## config.mk

```make
export PLATFORM = asap7
export DESIGN_NAME = execute_stage_flat
export DESIGN_NICKNAME = d
export VERILOG_FILES = /design/src/rtl/execute_stage_if.sv /design/src/rtl/execute_stage.sv /design/src/flat_wrapper.sv
export SDC_FILE = /design/constraint.sdc
export NUM_CORES = 2
export LEC_CHECK = 0
export BUFFER_PORTS_ARGS = -buffer_cell BUFx2_ASAP7_75t_R
export CAP_MARGIN = 20
export CORE_MARGIN = 0.5
export CORE_UTILIZATION = 50
export CORNER = BC
export CTS_BUF_LIST = BUFx4_ASAP7_75t_R
export DETAILED_ROUTE_END_ITERATION = 12
export PLACE_DENSITY = 0.72
export RECOVER_POWER = 100
export SETUP_SLACK_MARGIN = 40.0
export SLEW_MARGIN = 10
export SYNTH_ARGS = -nofsm -noshare
export SYNTH_HDL_FRONTEND = slang
export SYNTH_SLANG_ARGS = --single-unit
```

## constraint.sdc

```tcl
# times in ps, capacitances in fF
create_clock -name clock -period 895 [get_ports clock]
set_input_delay 89.5 -clock clock [delete_from_list [all_inputs] [get_ports clock]]
set_output_delay 89.5 -clock clock [all_outputs]
set_load 1 [all_outputs]
```

## src/rtl/execute_stage_if.sv

```systemverilog
// Instruction issue, register file read and write-back bundle for execute_stage.
// Signal names match the original flat port list so existing hookups map one-to-one.
interface execute_stage_if;
    logic        IVALID;
    logic        IREADY;
    logic [3:0]  OPCODE;
    logic [4:0]  RS1;
    logic [4:0]  RS2;
    logic [4:0]  RD;
    logic [15:0] IMM;
    logic        USEIMM;
    logic [4:0]  ASEL;
    logic [4:0]  BSEL;
    logic [31:0] AOUT;
    logic [31:0] BOUT;
    logic        WR;
    logic [4:0]  DSEL;
    logic [31:0] DIN;
    logic        BUSY;

    modport master (
        output IVALID, OPCODE, RS1, RS2, RD, IMM, USEIMM, AOUT, BOUT,
        input  IREADY, ASEL, BSEL, WR, DSEL, DIN, BUSY
    );

    modport slave (
        input  IVALID, OPCODE, RS1, RS2, RD, IMM, USEIMM, AOUT, BOUT,
        output IREADY, ASEL, BSEL, WR, DSEL, DIN, BUSY
    );
endinterface

```

## src/rtl/execute_stage.sv

```systemverilog
// Single-issue execute/write-back stage: forwarding operand capture, 32-bit ALU with
// a multi-cycle multiply, and a registered write-back port into the register file.
module execute_stage #(
    parameter int unsigned MUL_CYCLES = 4
) (
    input  logic           clock,
    input  logic           reset,
    execute_stage_if.slave bus
);
    localparam int unsigned   CW       = $clog2(MUL_CYCLES);
    localparam logic [CW-1:0] CNT_LAST = CW'(MUL_CYCLES - 1);

    typedef enum logic [1:0] {IDLE, SINGLE, MUL_RUN, DONE} ex_state_t;
    typedef enum logic [3:0] {
        OP_ADD, OP_SUB, OP_AND, OP_OR, OP_XOR, OP_SLL, OP_SRL, OP_SRA,
        OP_SLT, OP_SLTU, OP_MUL, OP_PASSB
    } opcode_t;

    ex_state_t     state;
    logic [CW-1:0] cnt;
    logic          busy;
    logic [3:0]    ex_op;
    logic [4:0]    ex_rd;
    logic          ex_wr;
    logic [31:0]   ex_a;
    logic [31:0]   ex_b;
    logic          wr_q;
    logic [4:0]    dsel_q;
    logic [31:0]   din_q;

    logic [31:0]   ex_result;
    logic [31:0]   op_a;
    logic [31:0]   op_b;
    logic          ready;
    logic          accept;
    logic          ex_live;

    assign ready    = reset & ~busy;
    assign accept   = bus.IVALID & ready;
    // EX result is final (and forwardable) only for a single-cycle op or a finished MUL
    assign ex_live  = ((state == SINGLE) || (state == DONE)) && ex_wr;

    assign bus.IREADY = ready;
    assign bus.BUSY   = busy;
    assign bus.ASEL   = bus.RS1;
    assign bus.BSEL   = bus.RS2;
    assign bus.WR     = wr_q;
    assign bus.DSEL   = dsel_q;
    assign bus.DIN    = din_q;

    always_comb begin
        ex_result = '0;
        case (ex_op)
            OP_ADD:   ex_result = ex_a + ex_b;
            OP_SUB:   ex_result = ex_a - ex_b;
            OP_AND:   ex_result = ex_a & ex_b;
            OP_OR:    ex_result = ex_a | ex_b;
            OP_XOR:   ex_result = ex_a ^ ex_b;
            OP_SLL:   ex_result = ex_a << ex_b[4:0];
            OP_SRL:   ex_result = ex_a >> ex_b[4:0];
            OP_SRA:   ex_result = 32'($signed(ex_a) >>> ex_b[4:0]);
            OP_SLT:   ex_result = {31'b0, $signed(ex_a) < $signed(ex_b)};
            OP_SLTU:  ex_result = {31'b0, ex_a < ex_b};
            OP_MUL:   ex_result = ex_a * ex_b;
            OP_PASSB: ex_result = ex_b;
            default:  ex_result = '0;
        endcase
    end

    // Youngest producer wins; r0 always reads the register file
    always_comb begin
        op_a = bus.AOUT;
        if (bus.RS1 != '0) begin
            if (ex_live && ex_rd == bus.RS1)
                op_a = ex_result;
            else if (wr_q && dsel_q == bus.RS1)
                op_a = din_q;
        end
        op_b = bus.BOUT;
        if (bus.USEIMM)
            op_b = {{16{bus.IMM[15]}}, bus.IMM};
        else if (bus.RS2 != '0) begin
            if (ex_live && ex_rd == bus.RS2)
                op_b = ex_result;
            else if (wr_q && dsel_q == bus.RS2)
                op_b = din_q;
        end
    end

    always_ff @(posedge clock) begin
        if (!reset) begin
            state  <= IDLE;
            cnt    <= '0;
            busy   <= 1'b0;
            ex_op  <= '0;
            ex_rd  <= '0;
            ex_wr  <= 1'b0;
            ex_a   <= '0;
            ex_b   <= '0;
            wr_q   <= 1'b0;
            dsel_q <= '0;
            din_q  <= '0;
        end else begin
            wr_q <= ex_live;
            if (ex_live) begin
                dsel_q <= ex_rd;
                din_q  <= ex_result;
            end
            if (state == MUL_RUN) begin
                if (cnt == CNT_LAST) begin
                    state <= DONE;
                    busy  <= 1'b0;
                end else begin
                    cnt <= cnt + CW'(1);
                end
            end else if (accept) begin
                ex_op <= bus.OPCODE;
                ex_rd <= bus.RD;
                ex_wr <= (bus.OPCODE <= OP_PASSB) && (bus.RD != '0);
                ex_a  <= op_a;
                ex_b  <= op_b;
                if (bus.OPCODE == OP_MUL) begin
                    state <= MUL_RUN;
                    cnt   <= CW'(1);
                    busy  <= 1'b1;
                end else begin
                    state <= SINGLE;
                end
            end else begin
                state <= IDLE;
            end
        end
    end
endmodule

```

## src/flat_wrapper.sv

```systemverilog
// flat-port wrapper written by rule: the top's interface ports become plain ports
module execute_stage_flat 
#(
    parameter int unsigned MUL_CYCLES = 4
)
  (clock, reset, bus_IVALID, bus_OPCODE, bus_RS1, bus_RS2, bus_RD, bus_IMM, bus_USEIMM, bus_AOUT, bus_BOUT, bus_IREADY, bus_ASEL, bus_BSEL, bus_WR, bus_DSEL, bus_DIN, bus_BUSY);
  execute_stage_if bus_i ();
  input  logic clock;
  input  logic reset;
  input wire logic [$bits(bus_i.IVALID)-1:0] bus_IVALID;
  input wire logic [$bits(bus_i.OPCODE)-1:0] bus_OPCODE;
  input wire logic [$bits(bus_i.RS1)-1:0] bus_RS1;
  input wire logic [$bits(bus_i.RS2)-1:0] bus_RS2;
  input wire logic [$bits(bus_i.RD)-1:0] bus_RD;
  input wire logic [$bits(bus_i.IMM)-1:0] bus_IMM;
  input wire logic [$bits(bus_i.USEIMM)-1:0] bus_USEIMM;
  input wire logic [$bits(bus_i.AOUT)-1:0] bus_AOUT;
  input wire logic [$bits(bus_i.BOUT)-1:0] bus_BOUT;
  output wire logic [$bits(bus_i.IREADY)-1:0] bus_IREADY;
  output wire logic [$bits(bus_i.ASEL)-1:0] bus_ASEL;
  output wire logic [$bits(bus_i.BSEL)-1:0] bus_BSEL;
  output wire logic [$bits(bus_i.WR)-1:0] bus_WR;
  output wire logic [$bits(bus_i.DSEL)-1:0] bus_DSEL;
  output wire logic [$bits(bus_i.DIN)-1:0] bus_DIN;
  output wire logic [$bits(bus_i.BUSY)-1:0] bus_BUSY;
  assign bus_i.IVALID = bus_IVALID;
  assign bus_i.OPCODE = bus_OPCODE;
  assign bus_i.RS1 = bus_RS1;
  assign bus_i.RS2 = bus_RS2;
  assign bus_i.RD = bus_RD;
  assign bus_i.IMM = bus_IMM;
  assign bus_i.USEIMM = bus_USEIMM;
  assign bus_i.AOUT = bus_AOUT;
  assign bus_i.BOUT = bus_BOUT;
  assign bus_IREADY = bus_i.IREADY;
  assign bus_ASEL = bus_i.ASEL;
  assign bus_BSEL = bus_i.BSEL;
  assign bus_WR = bus_i.WR;
  assign bus_DSEL = bus_i.DSEL;
  assign bus_DIN = bus_i.DIN;
  assign bus_BUSY = bus_i.BUSY;
  execute_stage #(.MUL_CYCLES(MUL_CYCLES)) u_core (.clock(clock), .reset(reset), .bus(bus_i));
endmodule
```

==> impl_metrics.py <==
metrics = {
    "outcome": {
        "status": "completed",
    },
    "drt": {
        "viasPerCell": 8.608,
        "wl_per_cell_um": 3.229,
        "drt_iter0_markers": 1264,
        "num_vias": 38970,
        "ant_nets": 0,
        "drcViolationCount": 0,
        "dr.pass1.iters": 6,
        "routed_wl_um": 14620,
    },
    "yosys": {
        "synth_ff_type": "DFFHQNx1",
        "yosysTopAreaCell": "FAx1",
        "yosys.area_share.adder": 0.2021,
        "syn_nets": 4770,
        "synth.most_common_cell": "INVx1",
        "ys_seq_area_frac": 0.07452,
        "yosys-top-cells-area": "FAx1 18%, NOR2x1 10%, INVx1 8.1%",
        "ys_seq_elements": 117,
        "async_reset_ff_frac": 0,
        "synth_xor_area_frac": 0.1003,
        "netlist.area_leader.share": 0.1774,
        "synth_area_per_cell_um2": 0.1072,
        "netlist_instances": 4269,
        "synth_cell_types": 42,
        "synth_comb_area_leader": "compound AO/OA/AOI/OAI gates",
        "synth_compound_area_frac": 0.2638,
        "synth-simple-area-share": 0.2228,
        "ys_top_cells_by_count": "846 x INVx1, 545 x NOR2x1, 398 x FAx1",
        "ys_warn_count": 1,
        "synth_area_um2": 457.8,
    },
    "hold_path": {
        "min_to": "u_core.ex_rd[0]",
        "hp-start": "bus_RD[0]",
        "hold_path_class": "in2reg",
        "min_path_cells": 2,
    },
    "setup_path": {
        "critical-path-slowest-cell": "FAx1",
        "path_depth": 26,
        "reg2reg_from": "u_core.ex_a[14]",
        "critical_path.endpoint_type": "flop",
        "cp_slowest_stage_delay_ps": 70,
        "r2r_cells": 26,
        "cp.arrival_ps": 895,
        "critPathKind": "reg2reg",
        "ff2ff_setup_slack_ps": 49,
        "cp.required_ps": 944,
        "reg2reg_to": "u_core.ex_b[20]",
        "cp_common_cell": "FAx1",
        "start_kind": "flop",
        "path_delay_family": "adder cells",
        "path_buf_inv": 6,
        "critPathMaxFanout": 16,
    },
    "placed_design": {
        "portBuffers": 152,
        "hpwl_um": 11500,
        "gp_congestion": 0.7072,
    },
    "finish": {
        "multi_input_area_um2": 361.3,
        "drive_gt1_frac": 0.3304,
        "regArea_um2": 34.26,
        "fillCellCount": 4952,
        "area_delta_synth_final_pct": 2.659,
        "antenna_cells": 0,
        "fin_nets": 4737,
    },
    "run": {
        "maxCapViolations": 0,
    },
    "clock_tree": {
        "cts_tree": "built",
        "htree_num_levels": 4,
        "clock_latency_ps": 66,
        "cts_buffer_depth": 2,
        "cts_root_buf": "BUFx4",
        "clk_pin_slew_ps": 21,
        "clock-sinks": 117,
        "hold_buffers": 0,
        "cts_buffers": 17,
    },
    "sta": {
        "tns_ps": 0,
        "hold_viol_final": 0,
        "max_freq_mhz": 1182,
        "finalSetupViolCount": 0,
        "min_period_ps": 845.9,
        "min_period_over_period": 0.9452,
        "grt_setup_unrepaired": "false",
        "clock_skew_ps": 7.165,
        "drv_slew": 0,
        "tightest_slew_ps": 263.0,
        "maxSlewHeadroom": 0.1781,
    },
    "floorplan": {
        "initial_core_util": 0.5061,
        "core_region_area_um2": 904.7,
        "rows": 111,
        "die_w_um": 31.26,
        "io_pins": 153,
        "die_h_um": 31.26,
        "die_area_um2": 977.1,
    },
    "power": {
        "total_power_mw": 1.486,
        "powerDensity_nw_per_um2": 3161,
        "vdd_drop_max_uv": 1739,
        "p_leak_nw": 339.3,
    },
    "grt": {
        "track_usage": 0.1780,
        "grt_overflow": 0,
        "grt_max_degree": 98,
        "grt_pass1_wl_um": 20910,
        "grt_pass1_vias": 34050,
    },
}
[routing by layer]
| metal | track usage | wire length [um] | part of all wire |
|---|---|---|---|
| M4 | 0.08478 | 2924 | 0.20 |
| M3 | 0.3413 | 6766 | 0.46 |
| M7 | 0.001544 | 20 | 0.0014 |
| M5 | 0.05106 | 650 | 0.044 |
| M2 | 0.3936 | 4187 | 0.29 |
| M6 | 0.004750 | 67 | 0.0046 |
[worst register-to-register path, stage delays in order, from the launching register on]
cell      delay [ps]
DFFHQNx1          70
BUFx2             46
NOR2x1            31
FAx1              35
INVx1             15
FAx1              48
FAx1              57
FAx1              37
INVx1             15
FAx1              32
INVx1             14
FAx1              32
INVx1             15
FAx1              31
INVx1             14
FAx1              70
OR2x2             35
MAJx2             22
OR3x1             25
OA211x2           31
OA21x2            14
OA21x2            13
OA211x2           26
OA211x2           34
AO22x1            25
AO221x1           28
AOI221x1          19
[per-stage QoR]
stage               utilization  hold WS, ps  std cells  area, um^2  setup WS [ps]
floorplan                     -        47.83       4269       459.5          39.00
global placement         0.5125        49.71       4471       463.6          56.82
detailed placement       0.5129        49.99       4473       464.0          52.73
CTS                      0.5174        40.15       4505       468.1          56.49
global route             0.5195        39.26       4527       470.0          25.22
finish                   0.5195        42.91       4527       470.0          49.06
[timing repair]
action / 4_1_cts / 5_1_grt
resized for setup: 0 / 6
setup endpoints to repair: 0 / 10
setup buffers: 0 / 21
[final cells by class]
cell class              instances  share of cell area
clock inverters                14            0.004746
multi-input cells            2957              0.7687
repair buffers                297             0.05376
inverters                     846             0.07876
flip-flops and latches        117             0.07290
well taps                     278             0.01725
clock buffers                  18            0.003909
[worst max path at each step]
stage | startpoint | slack (ps) | endpoint
3_3_place_gp | u_core.ex_b[18] | 57 | u_core.ex_a[31]
2_1_floorplan | u_core.ex_b[3] | 39 | u_core.ex_a[31]
6_report | u_core.ex_a[14] | 49 | u_core.ex_b[20]
5_1_grt | u_core.ex_a[14] | 25 | u_core.ex_b[26]
4_1_cts | u_core.ex_b[18] | 56 | u_core.ex_a[31]
3_5_place_dp | u_core.ex_b[18] | 53 | u_core.ex_a[31]
[report_power, final]
part           internal [mW]  switching (mW)
combinational          0.470           0.619
sequential             0.209          0.0205
clock                 0.0606           0.107
total                  0.739           0.746
[state kept, by name, indices dropped and copies added, names as in the netlist, 2 cells and up]
signal / count
u_core.bus.DIN: 32
u_core.bus.DSEL: 5
u_core.cnt: 2
u_core.ex_a: 32
u_core.ex_b: 32
u_core.ex_op: 4
u_core.ex_rd: 5
u_core.state: 2
[placed cells by master, fill, tap and decap left out, types with 112 or more instances in the layout]
cell type / count
INVx1: 845
NOR2x1: 544
FAx1: 398
AO21x1: 263
XNOR2x2: 191
OA211x2: 180
OA21x2: 173
BUFx2: 161
OR2x2: 148
NAND2x1: 143
AND2x2: 123
BUFx3: 112
[logic make-up (layout without fill, tap and decap cells)]
kind of cell / Yosys count / in the layout
buffers and inverters: 1195 / 1175
AND/OR/NAND/NOR: 1151 / 1151
adder cells (fa/ha/maj): 484 / 484
XOR/XNOR: 286 / 286
flip-flops: 117 / 117
AO/OA/AOI/OAI: 1036 / 1036
Power figures use the tool's default switching activity.
